File: src/rtl/mac_pkg.sv
// Shared types and helpers for the saturating MAC accumulator.
package mac_pkg;

  typedef enum logic {StAccum, StHold} state_e;

  // Largest positive value of a two's-complement number of the given width.
  function automatic longint sat_max(input int unsigned acc_w);
    return (longint'(1) <<< (acc_w - 1)) - 1;
  endfunction

  function automatic longint sat_min(input int unsigned acc_w);
    return -(longint'(1) <<< (acc_w - 1));
  endfunction

  // Counter width able to hold max_terms itself.
  function automatic int unsigned cnt_w(input int unsigned max_terms);
    return $clog2(max_terms + 1);
  endfunction

endpackage

File: src/rtl/mac_accum_sat_add.sv
// Combinational signed add of an accumulator and a sign-extended term, clamped to A_W bits.
module mac_accum_sat_add
  import mac_pkg::*;
#(
  parameter int unsigned A_W = 24,
  parameter int unsigned B_W = 24
) (
  input  logic [A_W-1:0] a_i,
  input  logic [B_W-1:0] b_i,
  output logic [A_W-1:0] sum_o,
  output logic           clamp_o
);

  localparam logic signed [A_W:0] Max = (A_W + 1)'(sat_max(A_W));
  localparam logic signed [A_W:0] Min = (A_W + 1)'(sat_min(A_W));

  logic signed [A_W:0] a_ext;
  logic signed [A_W:0] b_ext;
  logic signed [A_W:0] wide;

  // One guard bit is enough: the true sum of two A_W-bit values never overflows A_W+1 bits.
  assign a_ext = {a_i[A_W-1], a_i};
  assign b_ext = {{(A_W + 1 - B_W){b_i[B_W-1]}}, b_i};
  assign wide  = a_ext + b_ext;

  always_comb begin
    sum_o   = wide[A_W-1:0];
    clamp_o = 1'b0;
    if (wide > Max) begin
      sum_o   = Max[A_W-1:0];
      clamp_o = 1'b1;
    end else if (wide < Min) begin
      sum_o   = Min[A_W-1:0];
      clamp_o = 1'b1;
    end
  end

endmodule

File: src/rtl/mac_accum.sv
// Saturating group accumulator for a signed product stream with a held valid/ready result port.
module mac_accum
  import mac_pkg::*;
#(
  parameter int unsigned PROD_W    = 15,
  parameter int unsigned ACC_W     = 24,
  parameter int unsigned MAX_TERMS = 256
) (
  input  logic                          clk,
  input  logic                          rst,
  input  logic                          in_valid,
  output logic                          in_ready,
  input  logic [PROD_W-1:0]             in_prod,
  input  logic                          in_last,
  output logic                          out_valid,
  input  logic                          out_ready,
  output logic [ACC_W-1:0]              out_sum,
  output logic [cnt_w(MAX_TERMS)-1:0]   out_count,
  output logic                          out_sat
);

  localparam int unsigned CntW = cnt_w(MAX_TERMS);

  state_e            state_q, state_d;
  logic [ACC_W-1:0]  acc_q, acc_d;
  logic [CntW-1:0]   cnt_q, cnt_d;
  logic              sat_q, sat_d;
  logic              out_valid_q, out_valid_d;
  logic [ACC_W-1:0]  out_sum_q, out_sum_d;
  logic [CntW-1:0]   out_count_q, out_count_d;
  logic              out_sat_q, out_sat_d;

  logic [ACC_W-1:0]  prod_ext;
  logic [ACC_W-1:0]  sum;
  logic              clamp;
  logic [CntW-1:0]   cnt_inc;
  logic              accept;

  assign prod_ext = {{(ACC_W - PROD_W){in_prod[PROD_W-1]}}, in_prod};
  assign cnt_inc  = cnt_q + 1'b1;
  assign in_ready = (state_q == StAccum) && !rst;
  assign accept   = in_valid && in_ready;

  mac_accum_sat_add #(
    .A_W(ACC_W),
    .B_W(ACC_W)
  ) u_sat_add (
    .a_i    (acc_q),
    .b_i    (prod_ext),
    .sum_o  (sum),
    .clamp_o(clamp)
  );

  always_comb begin
    state_d     = state_q;
    acc_d       = acc_q;
    cnt_d       = cnt_q;
    sat_d       = sat_q;
    out_valid_d = out_valid_q;
    out_sum_d   = out_sum_q;
    out_count_d = out_count_q;
    out_sat_d   = out_sat_q;
    case (state_q)
      StAccum: begin
        if (accept) begin
          if (in_last || (cnt_inc == CntW'(MAX_TERMS))) begin
            out_sum_d   = sum;
            out_count_d = cnt_inc;
            out_sat_d   = sat_q | clamp;
            out_valid_d = 1'b1;
            acc_d       = '0;
            cnt_d       = '0;
            sat_d       = 1'b0;
            state_d     = StHold;
          end else begin
            acc_d = sum;
            cnt_d = cnt_inc;
            sat_d = sat_q | clamp;
          end
        end
      end
      StHold: begin
        if (out_valid_q && out_ready) begin
          out_valid_d = 1'b0;
          state_d     = StAccum;
        end
      end
      default: state_d = StAccum;
    endcase
  end

  always_ff @(posedge clk) begin
    if (rst) begin
      state_q     <= StAccum;
      acc_q       <= '0;
      cnt_q       <= '0;
      sat_q       <= 1'b0;
      out_valid_q <= 1'b0;
      out_sum_q   <= '0;
      out_count_q <= '0;
      out_sat_q   <= 1'b0;
    end else begin
      state_q     <= state_d;
      acc_q       <= acc_d;
      cnt_q       <= cnt_d;
      sat_q       <= sat_d;
      out_valid_q <= out_valid_d;
      out_sum_q   <= out_sum_d;
      out_count_q <= out_count_d;
      out_sat_q   <= out_sat_d;
    end
  end

  assign out_valid = out_valid_q;
  assign out_sum   = out_sum_q;
  assign out_count = out_count_q;
  assign out_sat   = out_sat_q;

endmodule
File: config.mk
export PLATFORM = ihp-sg13g2
export DESIGN_NAME = mac_accum
export DESIGN_NICKNAME = d
export VERILOG_FILES = /design/src/rtl/mac_pkg.sv /design/src/rtl/mac_accum_sat_add.sv /design/src/rtl/mac_accum.sv
export SDC_FILE = /design/constraint.sdc
export NUM_CORES = 1
export LEC_CHECK = 0
export ABC_AREA = 0
export ABC_CLOCK_PERIOD_IN_PS = 1600
export BUFFER_PORTS_ARGS = -buffer_cell sg13g2_buf_2
export CAP_MARGIN = 20
export CORE_MARGIN = 24
export CORE_UTILIZATION = 40
export CTS_CLUSTER_DIAMETER = 50
export CTS_CLUSTER_SIZE = 5
export DETAILED_ROUTE_END_ITERATION = 6
export GPL_ROUTABILITY_DRIVEN = 0
export GPL_TIMING_DRIVEN = 0
export SKIP_CTS_REPAIR_TIMING = 1
export SLEW_MARGIN = 30
export SYNTH_ARGS = -nofsm -noshare
export SYNTH_HDL_FRONTEND = slang
export SYNTH_SLANG_ARGS = --single-unit
File: constraint.sdc
create_clock -name clk -period 1.6 [get_ports clk]
set_input_delay 0.16 -clock clk [delete_from_list [all_inputs] [get_ports clk]]
set_output_delay 0.16 -clock clk [all_outputs]
set_load 0.005 [all_outputs]
Word level (Yosys, flattened, before mapping)
Index checks and enable logic that the tools add are counted.
{ "word_totals": {"ff_bits": 70, "input_bits": 20, "output_inout_bits": 36, "elab_cells": 41} }
{ "classes": {"add_sub_neg": 2, "order_cmp": 2, "n_eq_ne": 4, "n_mux": 15, "bitwise": 2, "reduce_logical": 8} }
{ "op_table": {"columns": ["cell", "count"], "rows": [
  ["two-way mux 24 bit", 3],
  ["adder 24 x 15 -> 25 bit", 1],
  ["greater-than comparator 25 x 24 -> 1 bit, second input constant", 1],
  ["< comparator 25 x 24 -> 1 bit, second input constant", 1],
  ["adder 9 x 1 -> 9 bit, second input constant", 1],
  ["== test 9 bit, second input constant", 1],
  ["two-way mux 1 bit", 9],
  ["two-way mux 9 bit", 1],
  ["AND reduction 3 bit", 2],
  ["inequality test 2 x 1 -> 1 bit, second input constant", 2],
  ["one-hot mux 1 bit (2 select lines)", 2],
  ["logical AND 1 bit", 3],
  ["inequality test 2 bit, second input constant", 1],
  ["AND reduction 2 bit", 1],
  ["zero test 1 bit", 1],
  ["logical OR 1 bit", 1],
  ["NOT 1 bit", 1],
  ["OR 1 bit", 1]
]} }

Logic depth before layout (Yosys ltp)
Gate-level depths: netlist (run 1).
{ "depth": {"word_depth": 6, "depth_mapped": 13} }

Hierarchy
From an unflattened synthesis (run 1), not the netlist that was laid out.
{ "hier_totals": {"cells_unflattened": 565, "area_unflattened_um2": 8594.7} }
{ "by_module_without_submodules": {"columns": ["mod", "instances", "cells_per_inst", "area_each_um2", "seq_area_each_um2"], "rows": [
  ["mac_accum", 1, 310, 5949.4, 3429.2],
  ["mac_accum_sat_add", 1, 255, 2645.3, 0.0]
]} }

Worst setup path after synthesis (run 1)
No wires, ideal clock.
{ "synth_timing": {"kind": "register to register", "from": "register acc_q[8]", "to": "register out_sum_q[22], in the netlist out_sum[22]", "setup_ns": 0.124, "arrival_ns": 1.513, "required_time_ns": 1.476, "setup_slack_ns": -0.037, "path_stages_with_launch": 13, "synth_period_minus_slack_ns": 1.637, "path_cell_list": "dfrbpq_1 > buf_8 > a22oi_1 > buf_8 > nand4_1 > a221oi_1 > or3_1 > a21o_1 > buf_2 > nand4_1 > a221oi_1 > mux2_1 > a21oi_1"} }
{ "synth_between": {"elab_chain_cells": 4, "word_cells_on_any_way": 5, "classes_between": "add/sub: 1; order compare: 2; mux: 2"} }
{ "synth_rtl": {"columns": ["element", "line_no", "source"], "rows": [
  ["start, declared", "mac_accum.sv:25", "logic [ACC_W-1:0] acc_q, acc_d;"],
  ["start signal, assigned", "mac_accum.sv:95", "acc_q <= '0;"],
  ["start signal, assigned", "mac_accum.sv:104", "acc_q <= acc_d;"],
  ["adder 24 x 15 -> 25 bit *", "mac_accum_sat_add.sv:24", "assign wide = a_ext + b_ext;"],
  ["< comparator 25 x 24 -> 1 bit", "mac_accum_sat_add.sv:32", "end else if (wide < Min) begin"],
  ["two-way mux 24 bit", "mac_accum_sat_add.sv:32", null],
  ["two-way mux 24 bit *", "mac_accum_sat_add.sv:29", "if (wide > Max) begin"],
  ["end signal, assigned", "mac_accum.sv:108", "out_sum_q <= out_sum_d;"],
  ["end, declared", "mac_accum.sv:29", "logic [ACC_W-1:0] out_sum_q, out_sum_d;"]
]} }
Mark *: on every way between the ends. The rest lies on a longest branch, timed or not.
A chain may end at the register's enable or synchronous reset.

Worst setup path after layout (run 1)
Same ends and word-level chain as after synthesis.

==> Flow_metrics.wiki, run 1 <==
{| class="wikitable"
! Metric !! Value
|-
| Largest family of logic cells by synthesized area || simple AND/OR/NAND/NOR gates
|-
| Setup repair after global routing missed its margin || true
|-
| Vias || 4851
|-
| Number of buffers created by CTS || 17
|-
| Global route overflow || 0
|-
| Worst clock skew || 0.00876 ns
|-
| Number of search-and-repair iterations in the first detailed-routing pass || 5
|-
| Switching component of the power || 0.00103 W
|-
| Iter 0 DRT Violations || 312
|-
| Number of max-slew violations in the final report || 0
|-
| Leading cell type in the layout, fill and taps excluded || sg13g2_buf_1
|-
| Headroom to the max-slew limit || 89.3%
|-
| Cell Area, Synth || 8510 um^2
|-
| Worst hold-check path type || in -> reg
|-
| Smallest setup slack after layout || -0.265 ns
|-
| Power Internal || 0.00427 W
|-
| Most used cells in the layout excluding fill and tap cells || sg13g2_buf_1, sg13g2_nor2_1, sg13g2_tiehi
|-
| Sequential fraction of the synthesis area || 40.3%
|-
| Comb power frac || 12.1%
|-
| Net switching share of the total power || 19.5%
|-
| Reported max-cap violation count || 0
|-
| Sinks on Clock Net || 70
|-
| Post-synthesis simple-gate area fraction || 22.8%
|-
| Clock share of power || 41.1%
|-
| Antenna violations before repair || 0
|-
| Arrival time of the worst setup path || 2.03 ns
|-
| Die Y-Extent || 194 um
|-
| H-tree levels || 4
|-
| N_diodes || 0
|-
| Port Buf Inserts || 51
|-
| Outcome || finished with violations
|-
| Wire length the detailed router placed on Metal2 || 11.0 mm
|-
| Transition time of the tightest slew-check pin || 0.269 ns
|-
| Fmax achieved || 536 MHz
|-
| Number of filler instances in the final layout || 1065
|-
| Post-detail-place hpwl || 15.7 mm
|-
| Setup crit end kind || flip-flop
|-
| Lkg Pwr || 624 nW
|-
| DR WL/cell || 26.7 um
|-
| Starting density of the core || 41.8%
|-
| Pwr/cell area || 440 nW/um^2
|-
| Sum of routed wire length over all layers || 21.7 mm
|-
| CTS root buffer || sg13g2_buf_8
|-
| Synthesized-area fraction occupied by xor and xnor cells || 7.00%
|-
| Horizontal extent of the die || 194 um
|-
| Violations in the final reports || fanout limit, setup timing
|-
| Global-route wire length before repair || 30.5 mm
|-
| Num rows || 37
|-
| Die ar. || 37600 um^2
|-
| Number of global-route vias before repair || 4469
|-
| Number of max-fanout violations in the final report || 1
|-
| Source-to-sink clock delay at the later pin of the worst-skew pair || 0.30 ns
|-
| Ports placed on the boundary || 56
|-
| Pin count of the biggest net entering global routing || 17
|-
| Worst Path Class, Setup || reg -> reg
|-
| Utilization of the core after routing || 59.2%
|-
| Ys flop type || sg13g2_dfrbpq_1
|-
| Vias per inst || 5.98
|-
| Worst Setup Start Kind || flip-flop
|-
| Overall global routing resource usage || 7.31%
|-
| Placeable core region || 20300 um^2
|-
| Fraction of the mapped netlist area in compound gates || 18.2%
|-
| Non-filler instance count after layout || 811
|-
| Proportion of layout cells with a drive suffix above 1 || 26.0%
|-
| Multiplexer share of the synthesized area || 0.874%
|-
| Mean Syn Cell Area || 15.1 um^2
|-
| Combined area of the multi-input logic cells || 4410 um^2
|-
| Post-route DRC || 0
|-
| Footprint of the flip-flops and latches || 3440 um^2
|-
| Total Neg Setup Slack || -10.12 ns
|-
| Final critical-path required period || 1.87 ns
|-
| Req. time, crit path || 1.77 ns
|-
| CTS tree || done
|-
| Number of storage elements in the synthesis netlist || 70
|-
| Count of final setup violators || 66
|-
| Largest fanout on the critical path || 5
|-
| Metal4 wire length || 1.29 mm
|-
| Synth warnings || 1
|-
| Post-route total power || 0.00531 W
|-
| Post-route ant nets || 0
|-
| Final count of hold timing violations || 0
|-
| Total Metal3 wirelength after detailed routing || 9.31 mm
|-
| Maximum clock path buffer count || 2
|-
| Number of distinct library cells after synthesis || 39
|-
| Worst vdd rail ir drop || 0.0113 V
|-
| Portion of the clock cycle consumed by the worst path in the final layout || 117%
|-
| Area Overhead vs Synth || 41.7%
|-
| Synthesized instance count || 564
|-
| Number of cells after detailed placement || 709
|-
| Tap cell count || 0
|-
| Final layout net count || 823
|-
| Sequential cell fraction of total power || 46.8%
|-
| Hold Worst Slack || 0.0252 ns
|-
| Clk slew on worst S/H paths || 0.03 ns
|}
## worst max-delay path: stages (launching register included)
cell and delay, ns:
sg13g2_dfrbpq_1 0.18, sg13g2_buf_8 0.08, sg13g2_a22oi_1 0.12, sg13g2_buf_8 0.11, sg13g2_nand4_1 0.13, sg13g2_a221oi_1 0.18
sg13g2_or3_1 0.15, sg13g2_a21o_2 0.14, sg13g2_nand4_1 0.12, sg13g2_a221oi_1 0.15, sg13g2_buf_2 0.13, sg13g2_mux2_1 0.17
sg13g2_a21oi_1 0.08
## final timing paths
| kind | from | to | cells after the start | slack [ns] |
|---|---|---|---|---|
| worst max register to register | acc_q[8] | out_sum[22] | 12 | -0.27 |
| worst min-delay path | out_ready | out_valid | 2 | 0.03 |
| worst min register to register | out_count[1] | out_count[1] | 2 | 0.30 |
| worst max-delay path | acc_q[8] | out_sum[22] | 12 | -0.27 |
## per-stage QoR
step,worst slack [ns],instance area (um^2)
after floorplan,-0.0369,9010
after global placement,-0.307,9470
after detailed placement,-0.707,9650
after CTS,-0.689,10500
after global routing,-0.344,12100
final,-0.265,12100
## power by group through the flow
stage | combinational [W] | clock [W] | sequential (W)
after floorplan | 0.000336 | 0 | 0.00250
after global placement | 0.000470 | 0 | 0.00250
after detailed placement | 0.000495 | 0 | 0.00250
after CTS | 0.000498 | 0.00221 | 0.00248
after global routing | 0.000698 | 0.00229 | 0.00249
final | 0.000642 | 0.00218 | 0.00248
## final cells by class
type                       instances  area share [%]
clock inverter                    10           0.452
timing repair buffer             153            14.8
clock buffer                      17            6.22
sequential                        70            28.6
buffer                            51            8.36
tie                               70            4.22
multi-input combinational        422            36.6
inverter                          18           0.828
## cell families after synthesis
kind of cell              after synthesis
other                                   1
DFF                                    70
xor gates and xnor gates               41
and+or+nand+nor                       225
buffers and inverters                  71
muxes                                   4
AOI/OAI and AO/OA                     152
## cells in the mapped netlist, types with 2 or more instances
cell type        number  area (um^2)
sg13g2_dfrbpq_1      70         3430
sg13g2_nand3_1       18          163
sg13g2_nor2_1        91          660
sg13g2_nor4_1         3         32.7
sg13g2_a21oi_1       48          435
sg13g2_or4_2          2         32.7
sg13g2_buf_2         11         99.8
sg13g2_mux2_1         3         54.4
sg13g2_nor2b_1        4         36.3
sg13g2_buf_4         10          145
sg13g2_or3_1          2         25.4
sg13g2_inv_1         17         92.5
sg13g2_buf_8         18          425
sg13g2_o21ai_1       51          463
sg13g2_nor3_1        20          181
sg13g2_nand2b_1       5         45.4
sg13g2_nand2_1       37          269
sg13g2_a21o_1        12          152
sg13g2_nor2_2         4         43.5
sg13g2_or4_1          3         43.5
sg13g2_nor3_2         2         32.7
sg13g2_xnor2_1       26          377
sg13g2_or2_1          3         27.2
sg13g2_and2_1        13          118
sg13g2_a22oi_1       26          282
sg13g2_nand4_1        4         43.5
sg13g2_buf_1         13         94.3
sg13g2_xor2_1        15          218
sg13g2_a221oi_1      15          218
sg13g2_and3_1         8          102
sg13g2_nand2_2        2         21.8
## metal layers
metal	vias up	part of all wire, %	global-route usage [%]
Metal5	-	0.23	0
Metal4	6	5.9	0.528
Metal3	217	43	11.9
Metal2	2210	51	17.4
Metal1	2418	-	-
## registers in the layout (all words and copies together), names as in the netlist
signal     flops
acc_q         24
out_sum       24
cnt_q          9
out_count      9
out_sat        1
out_valid      1
sat_q          1
state_q        1
Note: power is estimated with default switching activity, not from simulation.
==> inputs of run 2 (changes only) <==
Settings changed: CTS_CLUSTER_DIAMETER 50 to 100, SETUP_SLACK_MARGIN from default to 0.4.
==> Flow_metrics.wiki, run 2 (synthesis gave the netlist of run 1 again) <==
{| class="wikitable"
! Metric !! Value
|-
| H-tree levels || 4 (unchanged)
|-
| Lkg Pwr || 607 nW (-2.8%)
|-
| Placeable core region || 20300 um^2 (unchanged)
|-
| Reported max-cap violation count || 0 (unchanged)
|-
| Portion of the clock cycle consumed by the worst path in the final layout || 118% (+0.92 points)
|-
| Post-route DRC || 0 (unchanged)
|-
| Worst Path Class, Setup || reg -> reg
|-
| Smallest setup slack after layout || -0.280 ns (-0.0147 ns)
|-
| Clk slew on worst S/H paths || 0.03 ns (about the same)
|-
| Final count of hold timing violations || 0 (unchanged)
|-
| Number of search-and-repair iterations in the first detailed-routing pass || 5 (unchanged)
|-
| Maximum clock path buffer count || 2 (unchanged)
|-
| Post-route ant nets || 0 (unchanged)
|-
| Final critical-path required period || 1.88 ns (+0.0147 ns)
|-
| Iter 0 DRT Violations || 348 (+12%)
|-
| Post-detail-place hpwl || 16.0 mm (+1.6%)
|-
| Arrival time of the worst setup path || 2.06 ns (+0.03 ns)
|-
| Vias per inst || 6.02 (+0.68%)
|-
| Worst Setup Start Kind || flip-flop
|-
| Proportion of layout cells with a drive suffix above 1 || 28.4% (+2.4 points)
|-
| Number of cells after detailed placement || 709 (unchanged)
|-
| Outcome || finished with violations
|-
| Pwr/cell area || 433 nW/um^2 (-1.7%)
|-
| Global-route wire length before repair || 31.6 mm (+3.4%)
|-
| Worst clock skew || 0.0106 ns (+0.00189 ns)
|-
| Worst vdd rail ir drop || 0.0120 V (+5.5%)
|-
| Num rows || 37 (unchanged)
|-
| CTS root buffer || sg13g2_buf_8
|-
| Headroom to the max-slew limit || 86.9% (-2.3 points)
|-
| Tap cell count || 0 (unchanged)
|-
| Non-filler instance count after layout || 816 (+0.62%)
|-
| Transition time of the tightest slew-check pin || 0.328 ns (+0.0585 ns)
|-
| Req. time, crit path || 1.78 ns (about the same)
|-
| Die ar. || 37600 um^2 (unchanged)
|-
| Source-to-sink clock delay at the later pin of the worst-skew pair || 0.30 ns (about the same)
|-
| Largest fanout on the critical path || 5 (unchanged)
|-
| Setup crit end kind || flip-flop
|-
| DR WL/cell || 27.7 um (+3.9%)
|-
| Sinks on Clock Net || 70 (unchanged)
|-
| Global route overflow || 0 (unchanged)
|-
| Post-Place Cell Area || 9920 um^2 (+2.7%)
|-
| Placement-stage worst setup slack || -0.585 ns (+0.122 ns)
|-
| Overall global routing resource usage || 7.60% (+0.30 points)
|-
| Setup repair after global routing missed its margin || true
|-
| Number of max-fanout violations in the final report || 1 (unchanged)
|-
| Number of global-route vias before repair || 4616 (+3.3%)
|-
| Die Y-Extent || 194 um (unchanged)
|-
| Leading cell type in the layout, fill and taps excluded || sg13g2_buf_1
|-
| Ports placed on the boundary || 56 (unchanged)
|-
| Most used cells in the layout excluding fill and tap cells || sg13g2_buf_1, sg13g2_tiehi, sg13g2_buf_2
|-
| Post-Layout Inst Area || 12300 um^2 (+2.2%)
|-
| Fmax achieved || 532 MHz (-0.78%)
|-
| N_diodes || 0 (unchanged)
|-
| Antenna violations before repair || 0 (unchanged)
|-
| Horizontal extent of the die || 194 um (unchanged)
|-
| Number of max-slew violations in the final report || 0 (unchanged)
|-
| Violations in the final reports || fanout limit, setup timing
|-
| Utilization of the core after routing || 60.5% (+1.3 points)
|-
| Sum of routed wire length over all layers || 22.6 mm (+4.5%)
|-
| CTS tree || done
|-
| Worst hold-check path type || in -> reg
|-
| Vias || 4914 (+1.3%)
|-
| Area Overhead vs Synth || 44.7%
|-
| Port Buf Inserts || 51 (unchanged)
|-
| Count of final setup violators || 60 (-9.1%)
|-
| Number of buffers created by CTS || 17 (unchanged)
|-
| Final layout net count || 828 (+0.61%)
|-
| Pin count of the biggest net entering global routing || 17 (unchanged)
|-
| Starting density of the core || 41.8% (unchanged)
|}
==> run 2: cell count changes in the layout (fill, tap and decap cells not counted), moves of 2 or more <==
cell            previous run  this run
sg13g2_a21oi_1            26        28
sg13g2_a21oi_2            22        20
sg13g2_buf_1              81        76
sg13g2_buf_16             31        33
sg13g2_buf_4               5         8
sg13g2_buf_8              36        40
sg13g2_nand2_1            33        31
sg13g2_nand2_2             6         8
sg13g2_nor2_1             72        66
sg13g2_nor2_2             23        29
sg13g2_nor3_1             16        10
sg13g2_nor3_2              6        12
==> run 2: per-stage QoR <==
step,setup TNS (ns),hold WS [ns],total power [W]
2_1_floorplan,-0.0298,0.251,0.00286
3_3_place_gp,-6.26,0.284,0.00299
3_5_place_dp,-24.43,0.299,0.00302
4_1_cts,-24.61,-0.00750,0.00521
5_1_grt,-15.62,0.0212,0.00550
6_report,-10.01,0.0266,0.00533
==> run 2: worst max-delay path, stage by stage, from the launching register on <==
cell and delay, ns:
sg13g2_dfrbpq_2 0.18, sg13g2_buf_8 0.08, sg13g2_a22oi_1 0.11, sg13g2_buf_8 0.11, sg13g2_nand4_1 0.10, sg13g2_a221oi_1 0.16, sg13g2_or3_1 0.14, sg13g2_a21o_1 0.14
sg13g2_buf_8 0.09, sg13g2_nand4_1 0.11, sg13g2_a221oi_1 0.22, sg13g2_buf_1 0.12, sg13g2_xor2_1 0.11, sg13g2_o21ai_1 0.08
==> run 2: final timing paths <==
path | slack (ns) | start | to | cells after the start
max | -0.28 | acc_q[7] | acc_q[22] | 13
min | 0.03 | out_ready | out_valid | 2
max reg2reg | -0.28 | acc_q[7] | acc_q[22] | 13
min reg2reg | 0.30 | out_count[5] | out_count[5] | 2
==> run 2: power by group <==
part / switching (W) / internal [W]
Clock: 0.000666 / 0.00151
Combinational: 0.000349 / 0.000316
Sequential: 0.0000289 / 0.00245
Total: 0.00104 / 0.00429
==> run 2: per-layer routing <==
layer | up-vias | track usage (%) | routed length [um]
Metal5 | - | 0 | 26
Metal4 | 4 | 0 | 1350
Metal3 | 201 | 12.2 | 9400
Metal2 | 2277 | 18.9 | 11900
Metal1 | 2432 | - | -
==> run 2: cell type report <==
class | count | area (um^2)
Tie cell | 70 | 508
Fill cell | 1066 | 8030
Inverter | 18 | 99.8
Clock buffer | 17 | 749
Clock inverter | 10 | 54.4
Multi-Input combinational cell | 422 | 4470
Timing Repair Buffer | 156 | 1930
Sequential cell | 70 | 3440
Buffer | 53 | 1060
==> inputs of run 3 (changes only) <==
Settings changed: ABC_CLOCK_PERIOD_IN_PS 1600 to 2300.
Clock period 1.6 ns to 2.3 ns, I/O delays scaled along.
==> Flow_metrics.wiki, run 3 (synthesis gave the netlist of run 1 again) <==
{| class="wikitable"
! Metric !! Value
|-
| Violations in the final reports || fanout limit
|-
| Final count of hold timing violations || 0 (unchanged)
|-
| Critical path's largest stage delay || 0.18 ns (-0.04 ns)
|-
| Count of final setup violators || 0 (-100%)
|-
| Sinks on Clock Net || 70 (unchanged)
|-
| Area Overhead vs Synth || 28.9%
|-
| Most common cell type on the critical path || sg13g2_buf_8
|-
| Outcome || finished with violations
|-
| Setup crit end kind || flip-flop
|-
| H-tree levels || 4 (unchanged)
|-
| Number of max-fanout violations in the final report || 1 (unchanged)
|-
| Worst hold path cell count || 2 (unchanged)
|-
| Post-detail-place hpwl || 15.7 mm (-2.0%)
|-
| Lkg Pwr || 655 nW (+7.9%)
|-
| Number of search-and-repair iterations in the first detailed-routing pass || 4 (-1)
|-
| Maximum clock path buffer count || 2 (unchanged)
|-
| Smallest setup slack after layout || 0.393 ns (+0.673 ns)
|-
| N_diodes || 0 (unchanged)
|-
| CTS root buffer || sg13g2_buf_8
|-
| Leading cell type in the layout, fill and taps excluded || sg13g2_nor2_1
|-
| Post-Layout Inst Area || 11000 um^2 (-11%)
|-
| Iter 0 DRT Violations || 248 (-29%)
|-
| Die ar. || 37600 um^2 (unchanged)
|-
| Global route overflow || 0 (unchanged)
|-
| DR WL/cell || 26.5 um (-4.4%)
|-
| Req. time, crit path || 2.47 ns (+0.69 ns)
|-
| CTS tree || done
|-
| Overall global routing resource usage || 7.22% (-0.38 points)
|-
| Reg2reg path depth || 13 (unchanged)
|-
| Worst reg2reg path startpoint || acc_q[8]
|-
| Worst vdd rail ir drop || 0.00347 V (-71%)
|-
| Starting density of the core || 41.8% (unchanged)
|-
| Worst Setup Start Kind || flip-flop
|-
| Post-route DRC || 0 (unchanged)
|-
| Worst Path Class, Setup || reg -> reg
|-
| Worst hold-check path type || in -> reg
|-
| Num rows || 37 (unchanged)
|-
| Reg2reg setup slack || 0.39 ns (+0.67 ns)
|-
| Non-filler instance count after layout || 776 (-4.9%)
|-
| Reported max-cap violation count || 0 (unchanged)
|-
| Placement-stage worst setup slack || -0.0545 ns (+0.531 ns)
|-
| Utilization of the core after routing || 53.9% (-6.6 points)
|-
| Crit path max-delay cell type || sg13g2_dfrbpq_2
|-
| Final critical-path required period || 1.91 ns (+0.0266 ns)
|-
| Vias || 4588 (-6.6%)
|-
| Number of global-route vias before repair || 4317 (-6.5%)
|-
| Post-Place Cell Area || 9650 um^2 (-2.7%)
|-
| Vias per inst || 5.91 (-1.8%)
|-
| Clk slew on worst S/H paths || 0.03 ns (about the same)
|-
| Global-route wire length before repair || 29.9 mm (-5.4%)
|-
| Port Buf Inserts || 51 (unchanged)
|-
| Pwr/cell area || 329 nW/um^2 (-24%)
|-
| Antenna violations before repair || 0 (unchanged)
|-
| Ordered cell list for the critical path || buf_8 -> a22oi_1 -> buf_8 -> nand4_1 -> a221oi_1 -> or3_1 -> a21o_1 -> buf_8 -> nand4_1 -> a221oi_1 -> buf_2 -> mux2_1 -> a21oi_2
|-
| Setup repair after global routing missed its margin || true
|-
| Number of buffers created by CTS || 17 (unchanged)
|-
| Pin count of the biggest net entering global routing || 17 (unchanged)
|-
| Arrival time of the worst setup path || 2.08 ns (+0.02 ns)
|-
| Fmax achieved || 524 MHz (-1.4%)
|-
| Most used cells in the layout excluding fill and tap cells || sg13g2_nor2_1, sg13g2_tiehi, sg13g2_buf_1
|-
| Transition time of the tightest slew-check pin || 0.303 ns (-0.0247 ns)
|-
| Worst clock skew || 0.00707 ns (-0.00357 ns)
|-
| Horizontal extent of the die || 194 um (unchanged)
|-
| Source-to-sink clock delay at the later pin of the worst-skew pair || 0.30 ns (about the same)
|-
| Endpoint with the worst hold slack || acc_q[16]
|-
| Proportion of layout cells with a drive suffix above 1 || 18.7% (-9.7 points)
|-
| Placeable core region || 20300 um^2 (unchanged)
|-
| Number of filler instances in the final layout || 1187 (+11%)
|-
| Number of cells after detailed placement || 709 (unchanged)
|-
| Final layout net count || 788 (-4.8%)
|-
| Ports placed on the boundary || 56 (unchanged)
|-
| Number of max-slew violations in the final report || 0 (unchanged)
|-
| Tap cell count || 0 (unchanged)
|-
| Footprint of the flip-flops and latches || 3440 um^2 (-0.11%)
|-
| Hold path startpoint || rst
|-
| Headroom to the max-slew limit || 87.9% (+0.98 points)
|-
| Post-route ant nets || 0 (unchanged)
|-
| Portion of the clock cycle consumed by the worst path in the final layout || 82.9% (-35 points)
|-
| Capturing point of the worst reg2reg path || out_sum[22]
|-
| Combined area of the multi-input logic cells || 4190 um^2 (-6.2%)
|-
| Sum of routed wire length over all layers || 20.6 mm (-9.1%)
|-
| Largest fanout on the critical path || 5 (unchanged)
|-
| Post-route total power || 0.00361 W (-32%)
|-
| Die Y-Extent || 194 um (unchanged)
|}
-- run 3: cell types whose count changed in the layout (fill, tap and decap cells not counted), sizes merged --
cell,delta
dlygate4sd3,-1
buf,-39
-- run 3: final cells by class --
type / count / share of cell area, %
Multi-Input combinational cell: 422 / 38.2
Inverter: 18 / 0.910
Timing Repair Buffer: 116 / 9.86
Clock buffer: 17 / 6.83
Clock inverter: 10 / 0.496
Sequential cell: 70 / 31.3
Buffer: 53 / 7.72
Tie cell: 70 / 4.63
-- run 3: power by group --
| part | internal, W | total [W] | switching, W |
|---|---|---|---|
| registers | 0.00171 | 0.00173 | 0.0000203 |
| logic | 0.000165 | 0.000378 | 0.000213 |
| clock network | 0.00105 | 0.00150 | 0.000449 |
-- run 3: routing by layer --
| layer | wire length (um) | track usage [%] |
|---|---|---|
| Metal3 | 9120 | 11.7 |
| Metal5 | 76 | 0 |
| Metal4 | 1480 | 0.132 |
| Metal2 | 9910 | 17.8 |
-- run 3: stage by stage --
step                      hold slack, ns  setup TNS, ns
after floorplan                    0.268              0
after global placement             0.285              0
after detailed placement           0.288         -0.171
after CTS                         0.0655              0
after global routing              0.0589              0
final                             0.0875              0
-- run 3: critical path: cells and delay by family (launching register included) --
kind	cells	cell delay, ns
mux	1	0.17
simple gates	3	0.39
compound gates	5	0.65
buf+inv	4	0.40
flops	1	0.18
-- run 3: worst max path at each step --
stage	from	end	slack, ns	cells past startpoint
floorplan	in_prod[9]	out_sum[22]	0.62	12
global placement	in_prod[2]	acc_q[15]	0.32	13
detailed placement	in_prod[14]	acc_q[15]	-0.05	14
CTS	acc_q[1]	acc_q[15]	0.04	14
global route	acc_q[8]	out_sum[22]	0.28	13
finish	acc_q[8]	out_sum[22]	0.39	13
